This design was run with a modified .lib file in place of the original IHP SG13G2 PDK's. Gate delays, capacitances and power were changed (see the excerpt below), so these are not the results of the original IHP SG13G2. The PDK's .lef, .gds and wire RC files are unchanged.

===== config.mk =====
export PLATFORM = ihp-sg13g2
export DESIGN_NAME = fp_sign_align_pipe
export DESIGN_NICKNAME = d
export VERILOG_FILES = /design/src/rtl/fp_sign_align_pipe.sv
export SDC_FILE = /design/constraint.sdc
export NUM_CORES = 1
export LEC_CHECK = 0
export ABC_AREA = 1
export BUFFER_PORTS_ARGS = -buffer_cell sg13g2_buf_2
export CELL_PAD_IN_SITES_DETAIL_PLACEMENT = 1
export CELL_PAD_IN_SITES_GLOBAL_PLACEMENT = 2
export CORE_ASPECT_RATIO = 1.2
export CORE_MARGIN = 20
export CORE_UTILIZATION = 37
export CTS_BUF_LIST = sg13g2_buf_2 sg13g2_buf_4 sg13g2_buf_8
export DETAILED_ROUTE_END_ITERATION = 16
export HOLD_SLACK_MARGIN = 0.03
export LIB_FILES = /design/modified/sg13g2_stdcell_typ_1p20V_25C.lib
export PLACE_DENSITY_LB_ADDON = 0.1
export RECOVER_POWER = 25
export SLEW_MARGIN = 20
export SYNTH_ARGS = -nofsm -noshare
export SYNTH_HDL_FRONTEND = slang
export SYNTH_SLANG_ARGS = --single-unit

===== constraint.sdc =====
create_clock -name clk -period 1 [get_ports clk]
set_clock_uncertainty 0.15 [all_clocks]
set_input_delay 0.05 -clock clk [delete_from_list [all_inputs] [get_ports clk]]
set_output_delay 0.05 -clock clk [all_outputs]
set_load 0.02 [all_outputs]

===== src/rtl/fp_sign_align_pipe.sv =====
// Front end of an FP adder: effective operation, result sign, operand order, alignment shift, special flags.
// Two register stages (operand capture + magnitude compare, then result); 2-cycle latency, one result per cycle.
// Valid/ready backpressure: in_ready = S1 empty or S2 loading; outputs hold while out_valid & ~out_ready.
module fp_sign_align_pipe #(
    parameter int  EXP_W = 8,
    parameter int  MAN_W = 23,
    localparam int WIDTH = 1 + EXP_W + MAN_W
) (
    input  logic             clk,
    input  logic             rst,
    input  logic             in_valid,
    output logic             in_ready,
    input  logic [WIDTH-1:0] x,
    input  logic [WIDTH-1:0] y,
    input  logic             operation_select,
    input  logic             rm_down,
    output logic             out_valid,
    input  logic             out_ready,
    output logic             sign_r,
    output logic             swap,
    output logic             eff_sub,
    output logic [EXP_W-1:0] exp_big,
    output logic [EXP_W-1:0] exp_diff,
    output logic             out_nan,
    output logic             out_inf
);

    // Stage 1 state: captured operands plus registered magnitude compare
    logic             s1_vld;
    logic [WIDTH-1:0] s1_x;
    logic [WIDTH-1:0] s1_y;
    logic             s1_op;
    logic             s1_rm;
    logic             s1_gt;
    logic             s1_eq;

    // Stage advance: S2 moves whenever it is empty or being drained, S1 whenever S2 can take its entry
    logic s2_load;
    logic s1_load;

    assign s2_load  = ~out_valid | out_ready;
    assign s1_load  = ~s1_vld | s2_load;
    assign in_ready = s1_load;

    // Stage 1: capture operands and compare {exp,mantissa} as one unsigned magnitude
    always_ff @(posedge clk) begin
        if (rst) begin
            s1_vld <= 1'b0;
            s1_x   <= '0;
            s1_y   <= '0;
            s1_op  <= 1'b0;
            s1_rm  <= 1'b0;
            s1_gt  <= 1'b0;
            s1_eq  <= 1'b0;
        end else if (s1_load) begin
            s1_vld <= in_valid;
            if (in_valid) begin
                s1_x  <= x;
                s1_y  <= y;
                s1_op <= operation_select;
                s1_rm <= rm_down;
                s1_gt <= (x[WIDTH-2:0] > y[WIDTH-2:0]);
                s1_eq <= (x[WIDTH-2:0] == y[WIDTH-2:0]);
            end
        end
    end

    // Stage 2 combinational result derived from the stage-1 registers
    logic             sx;
    logic             sb;
    logic             sub_c;
    logic [EXP_W-1:0] ex;
    logic [EXP_W-1:0] ey;
    logic [MAN_W-1:0] mx;
    logic [MAN_W-1:0] my;
    logic [EXP_W-1:0] ex_eff;
    logic [EXP_W-1:0] ey_eff;
    logic [EXP_W-1:0] big_c;
    logic [EXP_W-1:0] diff_c;
    logic             x_nan;
    logic             y_nan;
    logic             x_inf;
    logic             y_inf;
    logic             nan_c;
    logic             inf_c;
    logic             swap_c;
    logic             sign_c;

    assign sx    = s1_x[WIDTH-1];
    assign sb    = s1_op ? s1_y[WIDTH-1] : ~s1_y[WIDTH-1];
    assign sub_c = sx ^ sb;
    assign ex    = s1_x[WIDTH-2:MAN_W];
    assign ey    = s1_y[WIDTH-2:MAN_W];
    assign mx    = s1_x[MAN_W-1:0];
    assign my    = s1_y[MAN_W-1:0];

    // Subnormals (exp 0) align as if their exponent were 1
    assign ex_eff = (ex == '0) ? EXP_W'(1) : ex;
    assign ey_eff = (ey == '0) ? EXP_W'(1) : ey;

    // Larger effective exponent and a non-negative shift amount
    always_comb begin
        big_c  = ex_eff;
        diff_c = '0;
        if (ex_eff >= ey_eff) begin
            big_c  = ex_eff;
            diff_c = ex_eff - ey_eff;
        end else begin
            big_c  = ey_eff;
            diff_c = ey_eff - ex_eff;
        end
    end

    assign x_nan = (&ex) & (mx != '0);
    assign y_nan = (&ey) & (my != '0);
    assign x_inf = (&ex) & (mx == '0);
    assign y_inf = (&ey) & (my == '0);

    // Special-case priority: NaN, then infinity, then ordinary magnitude-based sign
    always_comb begin
        nan_c  = x_nan | y_nan | (x_inf & y_inf & sub_c);
        inf_c  = ~nan_c & (x_inf | y_inf);
        swap_c = ~s1_gt & ~s1_eq;
        sign_c = 1'b0;
        if (nan_c) begin
            sign_c = 1'b0;
        end else if (inf_c) begin
            sign_c = x_inf ? sx : sb;
        end else if (s1_gt) begin
            sign_c = sx;
        end else if (s1_eq) begin
            // Exact cancellation takes its sign from the rounding direction
            sign_c = sub_c ? s1_rm : sx;
        end else begin
            sign_c = sb;
        end
    end

    // Stage 2: result registers drive the outputs directly and hold under backpressure
    always_ff @(posedge clk) begin
        if (rst) begin
            out_valid <= 1'b0;
            sign_r    <= 1'b0;
            swap      <= 1'b0;
            eff_sub   <= 1'b0;
            exp_big   <= '0;
            exp_diff  <= '0;
            out_nan   <= 1'b0;
            out_inf   <= 1'b0;
        end else if (s2_load) begin
            out_valid <= s1_vld;
            if (s1_vld) begin
                sign_r   <= sign_c;
                swap     <= swap_c;
                eff_sub  <= sub_c;
                exp_big  <= big_c;
                exp_diff <= diff_c;
                out_nan  <= nan_c;
                out_inf  <= inf_c;
            end
        end
    end

endmodule


===== ihp-sg13g2_excerpts/config.mk =====
# Excerpt of ihp-sg13g2/config.mk
# The design's config.mk overrides what is set with ?=.
export DONT_USE_CELLS += \
sg13g2_lgcp_1 \
sg13g2_sighold \
sg13g2_slgcp_1 \
sg13g2_dfrbp_2
export IO_PLACER_V ?= Metal2
export IO_PLACER_H ?= Metal3
export MIN_ROUTING_LAYER    ?= Metal2
export MAX_ROUTING_LAYER    ?= Metal5

===== ihp-sg13g2_excerpts/tech.lef =====
# Excerpt of ihp-sg13g2/lef/sg13g2_tech.lef
LAYER Metal2
  TYPE ROUTING ;
  DIRECTION VERTICAL ;
  PITCH 0.48 ;
  WIDTH 0.20 ;
END Metal2
LAYER Metal3
  TYPE ROUTING ;
  DIRECTION HORIZONTAL ;
  PITCH 0.42 ;
  WIDTH 0.20 ;
END Metal3
LAYER Metal4
  TYPE ROUTING ;
  DIRECTION VERTICAL ;
  PITCH 0.48 ;
  WIDTH 0.20 ;
END Metal4
LAYER Metal5
  TYPE ROUTING ;
  DIRECTION HORIZONTAL ;
  PITCH 0.42 ;
  WIDTH 0.20 ;
END Metal5
# Excerpt of ihp-sg13g2/lef/sg13g2_stdcell.lef
SITE CoreSite
  CLASS CORE ;
  SIZE 0.48 BY 3.78 ;
END CoreSite

===== ihp-sg13g2_excerpts/setRC.tcl =====
# Excerpt of ihp-sg13g2/setRC.tcl
# Resistance in kohm and capacitance in pF, per um of wire. Final timing uses extracted values instead.
set_layer_rc -layer Metal2 -resistance 2.53519E-03 -capacitance 1.69121E-04
set_layer_rc -layer Metal3 -resistance 1.54329E-03 -capacitance 1.82832E-04
set_layer_rc -layer Metal4 -resistance 6.31424E-04 -capacitance 1.66454E-04
set_layer_rc -layer Metal5 -resistance 6.84051E-04 -capacitance 8.57431E-05
set_wire_rc -signal -resistance 2.07259E-03 -capacitance 1.73072E-04
set_wire_rc -clock -resistance 2.48603E-03 -capacitance 1.44812E-04

===== ihp-sg13g2_excerpts/modified/cells.lib =====
/* modified .lib (not the original values) */
/* An excerpt, not the whole library; the values are the modified ones that the flow read. Cells:
   for some kinds of gate, the type with the most total area after synthesis of run 1. Some cells of
   the worst setup path after synthesis of run 1 are included. Delay tables are given for some arcs
   of that path, cut to the rows and columns near its slews and loads. Where several tables fit an
   arc's edges, the slowest sets its delay; tables that set no delay on this path are left out.
   Further tables are examples, with their first few index points only. Other cells, attributes and
   tables are omitted. */
/* /design/modified/sg13g2_stdcell_typ_1p20V_25C.lib (modified) */
library (sg13g2_stdcell_typ_1p20V_25C) {
  delay_model : table_lookup;
  capacitive_load_unit (1,pf);
  leakage_power_unit : "1pW";
  time_unit : "1ns";
  voltage_unit : "1V";
  nom_voltage : 1.2;
  power_lut_template (POWER_7x7ds1) {
    variable_1 : input_transition_time;
    variable_2 : total_output_net_capacitance;
  }
  lu_table_template (TIMING_DELAY_7x7ds1) {
    variable_1 : input_net_transition;
    variable_2 : total_output_net_capacitance;
  }
  power_lut_template (passive_POWER_7x1ds1) {
    variable_1 : input_transition_time;
  }
  cell (sg13g2_a21oi_1) {
    area : 9.072;
    cell_leakage_power : 64.1071;
    pin (Y) {
      direction : "output";
      function : "!((A1*A2)+B1)";
      internal_power () {
        related_pin : "B1";
        rise_power (POWER_7x7ds1) {
          index_1 ("0.0186, 0.0966, 0.174");
          index_2 ("0.001, 0.0234, 0.039");
          values ( \
            "0.00277802, 0.0033323, 0.00328117", \
            "0.00270439, 0.00302401, 0.00308351", \
            "0.00289515, 0.00292918, 0.00300289" \
          );
        }
      }
    }
    pin (A1) {
      direction : "input";
      capacitance : 0.00286322;
    }
    pin (A2) {
      direction : "input";
      capacitance : 0.00289702;
    }
    pin (B1) {
      direction : "input";
      capacitance : 0.00273438;
    }
  }
  cell (sg13g2_a21oi_2) {
    area : 14.5152;
    pin (Y) {
      direction : "output";
      function : "!((A1*A2)+B1)";
      timing () {
        related_pin : "B1";
        timing_sense : negative_unate;
        timing_type : combinational;
        when : "(A1 * !A2)";
        cell_fall (TIMING_DELAY_7x7ds1) {
          index_1 ("0.0186, 0.0966");
          index_2 ("0.001, 0.0468");
          values ( \
            "0.0114231, 0.0421286", \
            "0.0224936, 0.0683932" \
          );
        }
      }
    }
    pin (A1) {
      direction : "input";
      capacitance : 0.00552239;
    }
    pin (A2) {
      direction : "input";
      capacitance : 0.00577627;
    }
    pin (B1) {
      direction : "input";
      capacitance : 0.0053581;
    }
  }
  cell (sg13g2_and2_1) {
    area : 9.072;
    cell_leakage_power : 149.995;
    pin (X) {
      direction : "output";
      function : "(A*B)";
      timing () {
        related_pin : "B";
        timing_sense : positive_unate;
        timing_type : combinational;
        cell_fall (TIMING_DELAY_7x7ds1) {
          index_1 ("0.0186, 0.0966");
          index_2 ("0.001, 0.0234");
          values ( \
            "0.0344091, 0.0660604", \
            "0.0545249, 0.0868095" \
          );
        }
      }
    }
    pin (A) {
      direction : "input";
      capacitance : 0.0019832;
    }
    pin (B) {
      direction : "input";
      capacitance : 0.00197817;
    }
  }
  cell (sg13g2_buf_1) {
    area : 7.2576;
    cell_leakage_power : 116.936;
    pin (X) {
      direction : "output";
      function : "A";
    }
    pin (A) {
      direction : "input";
      capacitance : 0.00208232;
    }
  }
  cell (sg13g2_buf_8) {
    area : 23.5872;
    pin (X) {
      direction : "output";
      function : "A";
      timing () {
        related_pin : "A";
        timing_sense : positive_unate;
        timing_type : combinational;
        cell_fall (TIMING_DELAY_7x7ds1) {
          index_1 ("0.0186, 0.0966");
          index_2 ("0.001, 0.1872");
          values ( \
            "0.0353028, 0.072007", \
            "0.0561109, 0.0934926" \
          );
        }
      }
    }
    pin (A) {
      direction : "input";
      capacitance : 0.00788052;
    }
  }
  cell (sg13g2_dfrbpq_1) {
    area : 48.9888;
    cell_leakage_power : 413.518;
    pin (Q) {
      direction : "output";
      function : "IQ";
      timing () {
        related_pin : "CLK";
        timing_sense : non_unate;
        timing_type : rising_edge;
        cell_rise (TIMING_DELAY_7x7ds1) {
          index_1 ("0.0186, 0.0966, 0.174");
          index_2 ("0.0234, 0.039");
          values ( \
            "0.135149, 0.161572", \
            "0.158418, 0.184912", \
            "0.174003, 0.200489" \
          );
        }
      }
    }
    pin (CLK) {
      direction : "input";
      capacitance : 0.00254811;
      internal_power () {
        rise_power (passive_POWER_7x1ds1) {
          index_1 ("0.0186, 0.0966, 0.174");
          values ( \
            "0.0162388, 0.0156709, 0.0157097" \
          );
        }
      }
    }
    pin (D) {
      direction : "input";
      capacitance : 0.00130605;
    }
    pin (RESET_B) {
      direction : "input";
      capacitance : 0.00467973;
    }
    ff (IQ,IQN) {
      clear : "RESET_B'";
      clocked_on : "CLK";
      next_state : "D";
    }
  }
  cell (sg13g2_inv_1) {
    area : 5.4432;
    cell_leakage_power : 37.1719;
    pin (Y) {
      direction : "output";
      function : "!(A)";
      timing () {
        related_pin : "A";
        timing_sense : negative_unate;
        timing_type : combinational;
        cell_rise (TIMING_DELAY_7x7ds1) {
          index_1 ("0.0186, 0.0966, 0.174");
          index_2 ("0.001, 0.0234");
          values ( \
            "0.0176856, 0.0730113", \
            "0.0342567, 0.109546", \
            "0.042535, 0.138486" \
          );
        }
      }
    }
    pin (A) {
      direction : "input";
      capacitance : 0.00278143;
    }
  }
  cell (sg13g2_nand2_1) {
    area : 7.2576;
    cell_leakage_power : 75.5584;
    pin (Y) {
      direction : "output";
      function : "!(A*B)";
    }
    pin (A) {
      direction : "input";
      capacitance : 0.00202015;
    }
    pin (B) {
      direction : "input";
      capacitance : 0.00208468;
    }
  }
  cell (sg13g2_nand2_2) {
    area : 10.8864;
    pin (Y) {
      direction : "output";
      function : "!(A*B)";
      timing () {
        related_pin : "B";
        timing_sense : negative_unate;
        timing_type : combinational;
        cell_rise (TIMING_DELAY_7x7ds1) {
          index_1 ("0.0186, 0.0966");
          index_2 ("0.001, 0.0468, 0.078");
          values ( \
            "0.0157521, 0.0578078, 0.0856218", \
            "0.0312145, 0.0854426, 0.114106" \
          );
        }
      }
    }
    pin (A) {
      direction : "input";
      capacitance : 0.00391413;
    }
    pin (B) {
      direction : "input";
      capacitance : 0.00399919;
    }
  }
  cell (sg13g2_nor2_1) {
    area : 7.2576;
    cell_leakage_power : 58.8757;
    pin (Y) {
      direction : "output";
      function : "!(A+B)";
    }
    pin (A) {
      direction : "input";
      capacitance : 0.00294946;
    }
    pin (B) {
      direction : "input";
      capacitance : 0.00283149;
    }
  }
  cell (sg13g2_nor2b_2) {
    area : 12.7008;
    pin (Y) {
      direction : "output";
      function : "!(A+!B_N)";
      timing () {
        related_pin : "A";
        timing_sense : negative_unate;
        timing_type : combinational;
        cell_rise (TIMING_DELAY_7x7ds1) {
          index_1 ("0.0186, 0.0966, 0.174");
          index_2 ("0.001, 0.0468");
          values ( \
            "0.022427, 0.12185", \
            "0.0374529, 0.147637", \
            "0.0450433, 0.17215" \
          );
        }
      }
    }
    pin (A) {
      direction : "input";
      capacitance : 0.0055015;
    }
    pin (B_N) {
      direction : "input";
      capacitance : 0.00260006;
    }
  }
  cell (sg13g2_o21ai_1) {
    area : 9.072;
    cell_leakage_power : 97.5128;
    pin (Y) {
      direction : "output";
      function : "!((A1+A2)*B1)";
      timing () {
        related_pin : "A1";
        timing_sense : negative_unate;
        timing_type : combinational;
        cell_rise (TIMING_DELAY_7x7ds1) {
          index_1 ("0.0186, 0.0966, 0.174");
          index_2 ("0.001, 0.0234");
          values ( \
            "0.0581521, 0.194555", \
            "0.082953, 0.222748", \
            "0.0990791, 0.246876" \
          );
        }
      }
      internal_power () {
        related_pin : "B1";
        rise_power (POWER_7x7ds1) {
          index_1 ("0.0186, 0.0966, 0.174");
          index_2 ("0.001, 0.0234, 0.039");
          values ( \
            "0.00257195, 0.00335189, 0.00334031", \
            "0.00233903, 0.00299344, 0.00305262", \
            "0.00256422, 0.00277375, 0.00298083" \
          );
        }
      }
    }
    pin (A1) {
      direction : "input";
      capacitance : 0.00236009;
    }
    pin (A2) {
      direction : "input";
      capacitance : 0.00233842;
    }
    pin (B1) {
      direction : "input";
      capacitance : 0.00224674;
    }
  }
  cell (sg13g2_or2_1) {
    area : 9.072;
    cell_leakage_power : 65.4901;
    pin (X) {
      direction : "output";
      function : "(A+B)";
      timing () {
        related_pin : "A";
        timing_sense : positive_unate;
        timing_type : combinational;
        cell_rise (TIMING_DELAY_7x7ds1) {
          index_1 ("0.0186, 0.0966, 0.174");
          index_2 ("0.001, 0.0234, 0.039");
          values ( \
            "0.0445297, 0.0966494, 0.130961", \
            "0.073889, 0.126422, 0.160776", \
            "0.0928226, 0.146043, 0.180364" \
          );
        }
      }
    }
    pin (A) {
      direction : "input";
      capacitance : 0.00192563;
    }
    pin (B) {
      direction : "input";
      capacitance : 0.00179175;
    }
  }
  cell (sg13g2_tiehi) {
    area : 7.2576;
    cell_leakage_power : 44.1302;
    pin (L_HI) {
      direction : "output";
      function : "1";
    }
  }
  cell (sg13g2_xnor2_1) {
    area : 14.5152;
    cell_leakage_power : 177.238;
    pin (Y) {
      direction : "output";
      function : "!(A^B)";
      timing () {
        related_pin : "B";
        timing_sense : positive_unate;
        timing_type : combinational;
        when : "A";
        cell_fall (TIMING_DELAY_7x7ds1) {
          index_1 ("0.0186, 0.0966, 0.174");
          index_2 ("0.001, 0.0234");
          values ( \
            "0.0561131, 0.127288", \
            "0.0810872, 0.154144", \
            "0.0973034, 0.171263" \
          );
        }
      }
    }
    pin (A) {
      direction : "input";
      capacitance : 0.00567801;
    }
    pin (B) {
      direction : "input";
      capacitance : 0.00513919;
    }
  }
}

(results with the modified .lib)
* Yosys cells after proc, flatten, opt, wreduce, memory -nomap -nowiden
Index checks and enable logic that the tools add are counted. Widths: inputs -> output; s select.
Word-level totals: register bits 91, output and inout port bits 23
Cells by class: add/subtract/negate cells 2, order comparisons 2, equality and inequality tests 1, muxes and demuxes 11, bitwise operators 20, reduce and logical (&&, ||, !) cells 10
Operator list (number):
- $logic_not 23->1 | 2
- $reduce_bool 23->1 | 2
- $mux 8 | 4
- $eq 31x31->1 | 1
- $gt 31x31->1 | 1
- $logic_not 8->1 | 2
- $reduce_and 8->1 | 2
- $sub 8x8->8 | 2
- $and 1x1->1 | 8
- $ge 8x8->1 | 1
- $mux 1 | 7
- $not 1->1 | 6
- $or 1x1->1 | 5
- $reduce_and 2->1 | 2
- $xor 1x1->1 | 1

* Logic depth before layout (Yosys ltp)
Gate-level depths: netlist of run 1.
depth after elaboration 9, gate-level depth with buffers 18, mapped depth without buffers 18

* Worst setup path before layout of run 1
Ideal clock, no wire load.
path type flip-flop to flip-flop, start register s1_y[26], end register exp_diff[2], arrival time 0.657 ns, path slack 0.122 ns, cell stages (with the launch flop) 17, cell sequence dfrbpq_1 nor2_2 and2_1 nand2_1 nand2_2 nand2_2 nand2_2 nand2_2 nand2_2 nand3_1 buf_4 nand2_2 buf_8 nor2b_2 a21oi_2 xnor2_1 a21oi_1
On the way: longest elaborated chain between the ends 4, elaborated cells between the ends (all ways) 6
RTL lines:
- start, declared | line 31 | logic [WIDTH-1:0] s1_y;
- start signal, assigned | line 59 | s1_y <= y;
- $logic_not 8->1 | line 99 | assign ey_eff = (ey == '0) ? EXP_W'(1) : ey;
- $mux 8 * | line 99
- $sub 8x8->8 (tied with other cells) | line 110 | diff_c = ey_eff - ex_eff;
- $mux 8 * | line 105 | if (ex_eff >= ey_eff) begin
- end signal, assigned | line 157 | exp_diff <= diff_c;
- end, declared | line 23 | output logic [EXP_W-1:0] exp_diff,
Mark *: on every way between the ends. The rest lies on a longest branch, timed or not. A chain may end at the register's enable or synchronous reset.

* Worst setup path after layout of run 1
start input port out_ready, end register s1_vld
On the way: longest elaborated chain between the ends 2
RTL lines:
- start, declared | line 18 | input logic out_ready,
- $or 1x1->1 | line 41 | assign s2_load = ~out_valid | out_ready;
- $or 1x1->1 | line 42 | assign s1_load = ~s1_vld | s2_load;
- end signal, assigned | line 56 | s1_vld <= in_valid;
- end, declared | line 29 | logic s1_vld;
No other way between the ends.

* The excerpt's cells in the synthesized netlist of run 1
Cells by type:
- dfrbpq_1 | number 91, total area 4458.0 um^2
- o21ai_1 | number 107, total area 970.7 um^2
- a21oi_1 | number 105, total area 952.6 um^2
- inv_1 | number 90, total area 489.9 um^2
- nand2_1 | number 58, total area 420.9 um^2
- nand2_2 | number 21, total area 228.6 um^2
- nor2_1 | number 28, total area 203.2 um^2
- buf_1 | number 26, total area 188.7 um^2
- xnor2_1 | number 9, total area 130.6 um^2
- a21oi_2 | number 6, total area 87.1 um^2
- and2_1 | number 7, total area 63.5 um^2
- buf_8 | number 1, total area 23.6 um^2
- nor2b_2 | number 1, total area 12.7 um^2
- or2_1 | number 1, total area 9.1 um^2
- tiehi | number 1, total area 7.3 um^2
- types not in the excerpt (19) | number 125, total area 1356.9 um^2
- all cells | number 677, total area 9603.3 um^2

* Slew, load and delay along the worst setup path after synthesis of run 1
Ideal clock, no wire load.
Launch: path type flip-flop to flip-flop, clock arrival at the launching flip-flop 0.0000 ns
Arcs:
- dfrbpq_1 | timing arc CLK -> Q, edges rise -> rise, input transition 0.0000 ns, fanout 3, output load 0.0333 pF, arc delay 0.1464 ns, arrival at the output 0.1464 ns
- nor2_2 | timing arc A -> Y, edges rise -> fall, input transition 0.0872 ns, fanout 1, output load 0.0019 pF, arc delay 0.0347 ns, arrival at the output 0.1811 ns
- and2_1 | timing arc B -> X, edges fall -> fall, input transition 0.0201 ns, fanout 1, output load 0.0020 pF, arc delay 0.0362 ns, arrival at the output 0.2173 ns
- nand2_1 | timing arc A -> Y, edges fall -> rise, input transition 0.0102 ns, fanout 1, output load 0.0040 pF, arc delay 0.0184 ns, arrival at the output 0.2357 ns
- nand2_2 | timing arc A -> Y, edges rise -> fall, input transition 0.0192 ns, fanout 5, output load 0.0168 pF, arc delay 0.0401 ns, arrival at the output 0.2758 ns
- nand2_2 | timing arc B -> Y, edges fall -> rise, input transition 0.0399 ns, fanout 2, output load 0.0066 pF, arc delay 0.0255 ns, arrival at the output 0.3013 ns
- nand2_2 | timing arc A -> Y, edges rise -> fall, input transition 0.0196 ns, fanout 1, output load 0.0038 pF, arc delay 0.0220 ns, arrival at the output 0.3233 ns
- nand2_2 | timing arc A -> Y, edges fall -> rise, input transition 0.0164 ns, fanout 2, output load 0.0068 pF, arc delay 0.0181 ns, arrival at the output 0.3413 ns
- nand2_2 | timing arc A -> Y, edges rise -> fall, input transition 0.0182 ns, fanout 1, output load 0.0020 pF, arc delay 0.0191 ns, arrival at the output 0.3604 ns
- nand3_1 | timing arc A -> Y, edges fall -> rise, input transition 0.0125 ns, fanout 1, output load 0.0036 pF, arc delay 0.0198 ns, arrival at the output 0.3802 ns
- buf_4 | timing arc A -> X, edges rise -> rise, input transition 0.0217 ns, fanout 4, output load 0.0103 pF, arc delay 0.0449 ns, arrival at the output 0.4251 ns
- nand2_2 | timing arc A -> Y, edges rise -> fall, input transition 0.0158 ns, fanout 4, output load 0.0171 pF, arc delay 0.0398 ns, arrival at the output 0.4648 ns
- buf_8 | timing arc A -> X, edges fall -> fall, input transition 0.0393 ns, fanout 10, output load 0.0514 pF, arc delay 0.0508 ns, arrival at the output 0.5156 ns
- nor2b_2 | timing arc A -> Y, edges fall -> rise, input transition 0.0197 ns, fanout 1, output load 0.0055 pF, arc delay 0.0324 ns, arrival at the output 0.5480 ns
- a21oi_2 | timing arc B1 -> Y, edges rise -> fall, input transition 0.0305 ns, fanout 1, output load 0.0051 pF, arc delay 0.0161 ns, arrival at the output 0.5641 ns
- xnor2_1 | timing arc B -> Y, edges fall -> fall, input transition 0.0208 ns, fanout 1, output load 0.0029 pF, arc delay 0.0628 ns, arrival at the output 0.6270 ns
- a21oi_1 | timing arc A1 -> Y, edges fall -> rise, input transition 0.0308 ns, fanout 1, output load 0.0013 pF, arc delay 0.0300 ns, arrival at the output 0.6570 ns
At the end point: arrival time 0.6570 ns, required time 0.7787 ns, path slack 0.1217 ns

(results with the modified .lib)
==> impl_metrics.json, run 1 <==
{
  "pwr-share-seq_pct": 66.2,
  "clk_pin_slew_ns": 0.02,
  "final.period_utilization_pct": 98.0,
  "viasPerCell": 5.40,
  "fp.dieH_microns": 216,
  "cts_num_sinks": 91,
  "min-delay-start": "exp_big[7]",
  "instances_no_fill": 1021,
  "cts-root-buf": "buf_8",
  "grt_pass1_wl_mm": 40.1,
  "crit_path_frequent_cell": "dlygate4sd3_1",
  "gp_congestion": 0.518,
  "critPathSlowestCell": "dlygate4sd3_1",
  "grt_setup_unrepaired": "true",
  "ant_nets": 0,
  "die_w_microns": 187,
  "clkPwrFrac_pct": 19.0,
  "critical_path.cell_chain": "dlygate4sd3_1, buf_2, inv_1, nand3_1, nand2_1, dlygate4sd3_1, a21oi_1, dlygate4sd3_1",
  "grt_pass1_vias": 5844,
  "p_int_mw": 9.97,
  "grt_antenna_before_repair": 0,
  "synth_cells": 677,
  "relSlewSlack_pct": 91.9,
  "syn_avg_cell_area_sq_um": 14.2,
  "whs_ns": 0.0285,
  "wl_mm": 26.3,
  "regToRegSetupSlack_ns": 0.06,
  "p_per_area_nw_per_um2": 878,
  "drt-wirelength-per-cell_microns": 25.7,
  "synth_seq_cells": 91,
  "num_vias": 5513,
  "final.min_clock_period_ns": 0.980,
  "slew_violations": 0,
  "overflow": 0,
  "grt_max_degree": 17,
  "fin_nets": 1088,
  "r2r-end": "exp_diff[5]",
  "synth.cell_area_sq_um": 9600,
  "design_area_sq_um": 13400,
  "synth_area_leader_cell": "dfrbpq_1",
  "n_tap_cell": 0,
  "violations": "fanout limit",
  "dpl-instance-area_sq_um": 11300,
  "setup_tns_ns": 0,
  "yosys_warnings": 1,
  "p_leak_nw": 556,
  "critPathLaunchType": "primary input",
  "finalPower_mw": 11.8,
  "utilization_pct": 53.8,
  "syn2layout_area_growth_pct": 40.0,
  "ios": 93,
  "yosys.area.top_type_share_pct": 46.4,
  "netlist_top_cells_count": "107 x o21ai_1, 105 x a21oi_1, 91 x dfrbpq_1",
  "max_cap_viol_count": 0,
  "peakVddDrop_uv": 21600,
  "grt.total_usage_pct": 8.71,
  "dp_cells": 888,
  "worstHoldPathCells": 2,
  "cp_top_family": "buffers and inverters",
  "required_ns": 0.90,
  "hold_class": "flip-flop to flip-flop",
  "seq_area_frac_synth_pct": 46.4,
  "drcViolationCount": 0,
  "reg2reg_from": "s1_x[28]",
  "crit_type": "primary input to flip-flop",
  "end_kind": "flip-flop",
  "first_pass_iters": 4,
  "yosysUniqueCellTypes": 34,
  "drtIter0Drc": 267,
  "dp_hpwl_mm": 20.4,
  "diodes": 0,
  "yosysMostFrequentCell": "o21ai_1",
  "slowest_delay_ns": 0.21,
  "rows": 45,
  "p_switching_mw": 1.83,
  "worst-path-buf-inv": 5,
  "synthTopCellsByArea": "dfrbpq_1 46%, o21ai_1 10%, a21oi_1 9.9%",
  "status": "complete, but fails checks",
  "worst_slew_pin_slew_ns": 0.204,
  "cp_data_arrival_time_ns": 0.88,
  "combPwrFrac_pct": 14.8,
  "initial_core_util_pct": 38.4,
  "switching_share_pct": 15.5,
  "hold_end": "exp_big[7]",
  "cp_max_fo": 4,
  "cts_tree": "done",
  "place_ws_ns": -0.0213,
  "finalHoldViolCount": 0,
  "synth_ff_type": "dfrbpq_1",
  "cts.path.max_buffers": 2,
  "setup_viol": 0,
  "fanout_violations": 1,
  "htreeDepth": 4,
  "cts_buffers": 17,
  "drive_above_1_share_pct": 18.5,
  "rr_worst_depth": 15,
  "fin_ws_ns": 0.0202,
  "die_area_sq_um": 40500,
  "timing.fmax_ghz": 1.02,
  "nFillCells": 1785,
  "numPortBuffers": 92,
  "core-area_sq_um": 25000,
  "clk_latency_ns": 0.12
}
state kept, by name, indices dropped and copies added, names as in the netlist:
register and cells:
s1_rm 1, exp_big 8, s1_vld 1, s1_x 32, out_inf 1, s1_eq 1
s1_gt 1, out_valid 1, sign_r 1, eff_sub 1, s1_y 32, s1_op 1
exp_diff 8, swap 1, out_nan 1
worst max path at each step:
| stage | slack [ns] | to | depth (start not counted) | start |
|---|---|---|---|---|
| finish | 0.02 | s1_vld | 8 | out_ready |
| global placement | 0.003 | sign_r | 7 | s1_x[17] |
| global route | -0.02 | s1_gt | 13 | y[21] |
| floorplan | 0.12 | exp_diff[2] | 16 | s1_y[26] |
| CTS | 0.002 | s1_gt | 10 | x[26] |
| detailed placement | -0.02 | sign_r | 7 | s1_x[6] |
power by group through the flow:
stage	Clock, mW	Sequential (mW)	Combinational (mW)
6_report	2.24	7.81	1.75
5_1_grt	2.43	7.83	1.92
4_1_cts	2.30	7.80	1.67
3_5_place_dp	0	7.84	1.44
3_3_place_gp	0	7.83	1.41
2_1_floorplan	0	7.83	0.969
cells in the final DEF, fill, tap and decap left out, drive strengths merged:
cell type    count
nand4            8
nor3            11
nand2b          23
a221oi           3
buf            191
a22oi            8
nand3b           6
nor4            10
dlygate4sd2      3
nand2           79
or2              1
nor2b            5
dlygate4sd3     88
nand3           18
a21o             4
a21oi          111
tiehi           91
xnor2            9
o21ai          107
nor2            41
inv            106
dfrbpq          91
and2             7
area by class of cell:
type / instances / area [sq um] / share of cell area, %
Inverter: 101 / 624 / 4.64
Multi-Input combinational cell: 451 / 4290 / 31.9
Timing Repair Buffer: 265 / 2960 / 22.0
Tie cell: 91 / 660 / 4.91
Clock buffer: 17 / 401 / 2.98
Sequential cell: 91 / 4480 / 33.3
Clock inverter: 5 / 27.2 / 0.202
worst register-to-register path: stages, from the launching register on:
cell      delay, ns
dfrbpq_2       0.12
buf_2          0.05
nand2_2        0.03
inv_4          0.02
nor2_2         0.05
nand2_2        0.05
nor2_2         0.05
nand2_2        0.03
nand3_1        0.03
buf_2          0.04
nand3_1        0.06
nand3_1        0.05
buf_1          0.04
buf_1          0.03
nand3_1        0.05
a21oi_2        0.03
per-layer routing:
layer / GRT usage, % / vias up / wire length (microns) / share of wire, %
Metal1: - / 2923 / - / -
Metal2: 23.4 / 2458 / 15400 / 59
Metal3: 11.6 / 128 / 9660 / 37
Metal4: 0.994 / 4 / 1180 / 4.5
Metal5: 0 / - / 8 / 0.030
what timing repair did:
| item | CTS | global route |
|---|---|---|
| setup endpoints to repair | 2 | 18 |
| endpoints found under the hold margin | 79 | 3 |
| pin swaps | 0 | 15 |
| setup buffers | 0 | 24 |
| gates resized for setup | 1 | 38 |
| hold buffers | 88 | 3 |
cell families (layout without fill, tap and decap cells):
family | count (synthesis) | after routing | share of synthesized area (%)
AO/OA/AOI/OAI | 233 | 233 | 22.8
other | 1 | 91 | 0.0756
XOR/XNOR | 9 | 9 | 1.36
flip-flops | 91 | 91 | 46.4
buffers and inverters | 134 | 388 | 9.67
AND/OR/NAND/NOR | 209 | 209 | 19.6
Note: power is estimated with default switching activity, not from simulation.
==> run 2: changes to the inputs <==
--- a/config.mk
+++ b/config.mk
@@ -16,7 +16,7 @@
 export DETAILED_ROUTE_END_ITERATION = 16
 export HOLD_SLACK_MARGIN = 0.03
 export LIB_FILES = /design/modified/sg13g2_stdcell_typ_1p20V_25C.lib
-export PLACE_DENSITY_LB_ADDON = 0.1
+export PLACE_DENSITY = 0.84
 export RECOVER_POWER = 25
 export SLEW_MARGIN = 20
 export SYNTH_ARGS = -nofsm -noshare
(results with the modified .lib)
==> impl_metrics.json, run 2 (synthesized netlist as in run 1, its figures left out) <==
{
  "p_per_area_nw_per_um2": 871,
  "worst_slew_pin_slew_ns": 0.185,
  "num_vias": 5611,
  "first_pass_iters": 4,
  "grt_antenna_before_repair": 0,
  "clk_pin_slew_ns": 0.01,
  "viasPerCell": 5.45,
  "drcViolationCount": 0,
  "rr_worst_depth": 14,
  "worstHoldPathCells": 2,
  "cts-root-buf": "buf_8",
  "fin_nets": 1096,
  "peakVddDrop_uv": 12300,
  "finalPower_mw": 11.8,
  "crit_path_frequent_cell": "buf_1",
  "nFillCells": 1791,
  "grt.total_usage_pct": 8.47,
  "crit_path_start": "out_ready",
  "hold_end": "s1_rm",
  "cts_buffers": 17,
  "grt_pass1_wl_mm": 39.2,
  "worst-path-buf-inv": 14,
  "min-delay-start": "s1_rm",
  "reg2reg_from": "s1_x[27]",
  "rows": 45,
  "clk_latency_ns": 0.11,
  "r2r-end": "exp_diff[2]",
  "regToRegSetupSlack_ns": 0.04,
  "ant_nets": 0,
  "die_w_microns": 187,
  "finalHoldViolCount": 0,
  "hold_class": "flip-flop to flip-flop",
  "fanout_violations": 1,
  "dpl-instance-area_sq_um": 11300,
  "final.period_utilization_pct": 96.4,
  "wl_mm": 26.1,
  "fin_ws_ns": 0.0358,
  "slowest_delay_ns": 0.20,
  "grt_setup_unrepaired": "true",
  "diodes": 0,
  "critical_path.cell_chain": "dlygate4sd3_1, buf_1, inv_2, nand3_1, buf_1, buf_1, buf_1, buf_1, buf_1, buf_1, buf_1, buf_1, buf_1, buf_1, buf_8",
  "ios": 93,
  "p_leak_nw": 552,
  "grt_pass1_vias": 5748,
  "gp_congestion": 0.529,
  "core-area_sq_um": 25000,
  "status": "complete, but fails checks",
  "timing.fmax_ghz": 1.04,
  "reg_top3": "s1_x x32, s1_y x32",
  "cp_max_fo": 3,
  "cp_data_arrival_time_ns": 0.76,
  "htreeDepth": 4,
  "fp.dieH_microns": 216,
  "violations": "fanout limit",
  "dp_hpwl_mm": 19.4,
  "drtIter0Drc": 275,
  "syn2layout_area_growth_pct": 40.8,
  "critPathLaunchType": "primary input",
  "initial_core_util_pct": 38.4,
  "top_layer_used": "Metal4",
  "grt_max_degree": 17,
  "cts_tree": "done",
  "end_kind": "output port",
  "drt-wirelength-per-cell_microns": 25.4,
  "final.min_clock_period_ns": 0.964,
  "cts_num_sinks": 91,
  "place_ws_ns": -0.0320,
  "overflow": 0,
  "drive_above_1_share_pct": 18.9,
  "relSlewSlack_pct": 92.6,
  "max_cap_viol_count": 0,
  "wl_metal4_mm": 1.27,
  "die_area_sq_um": 40500,
  "seq_area_sq_um": 4480,
  "wl_metal2_mm": 15.7,
  "setup_viol": 0,
  "required_ns": 0.80,
  "most-common-layout-cells": "107 x o21ai_1, 104 x a21oi_1, 98 x buf_1",
  "cp_top_family": "buffers and inverters",
  "cts.path.max_buffers": 2,
  "final_common_cell": "o21ai_1",
  "numPortBuffers": 92,
  "multiInputGateArea_sq_um": 4290,
  "critPathSlowestCell": "dlygate4sd3_1",
  "design_area_sq_um": 13500,
  "crit_type": "primary input to output port",
  "n_tap_cell": 0,
  "routed-wl-metal3_mm": 9.12,
  "slew_violations": 0
}
## run 2: worst reg2reg max path: cells and delay by family, from the launching register on
family	cells	stage delay [ns]
AOI/OAI and AO/OA	3	0.13
xor gates and xnor gates	1	0.10
buffers and inverters	1	0.05
DFF	1	0.13
and+or+nand+nor	9	0.34
## run 2: final cells by class
class	instances	area share, %
Tie cell	91	4.89
Multi-Input combinational cell	451	31.7
Clock buffer	17	2.97
Timing Repair Buffer	273	22.4
Clock inverter	5	0.201
Inverter	101	4.60
Sequential cell	91	33.2
## run 2: repair_timing
action	CTS	global route
setup buffers	1	28
pin swaps	1	19
endpoints found under the hold margin	81	0
endpoints found under the setup margin	8	24
hold buffers	90	0
resized for setup	2	43
## run 2: where the power goes
group	internal (mW)	switching, mW	total, mW
clock network	1.33	0.877	2.20
registers	7.71	0.104	7.82
logic	0.943	0.815	1.76
## run 2: routing by layer
metal / vias to the layer above / track usage [%]
Metal5: - / 0
Metal4: 0 / 0.535
Metal3: 151 / 10.9
Metal2: 2514 / 23.6
Metal1: 2946 / -
## run 2: worst max-delay path by stage
stage,slack [ns],cells past startpoint,end
2_1_floorplan,0.12,16,exp_diff[2]
5_1_grt,-0.03,14,exp_diff[2]
6_report,0.04,15,in_ready
3_5_place_dp,-0.03,14,exp_diff[2]
4_1_cts,0.002,14,exp_diff[2]
3_3_place_gp,-0.03,7,sign_r
## run 2: through the flow
step / instances / setup TNS [ns] / hold slack [ns] / utilization (%)
2_1_floorplan: 767 / 0 / -0.0326 / -
3_3_place_gp: 888 / -0.0259 / 0.00923 / 45.2
3_5_place_dp: 888 / -0.0898 / 0.0138 / 45.2
4_1_cts: 1001 / 0 / 0.0303 / 52.9
5_1_grt: 1029 / -0.159 / 0.0387 / 54.1
6_report: 1029 / 0 / 0.0268 / 54.1
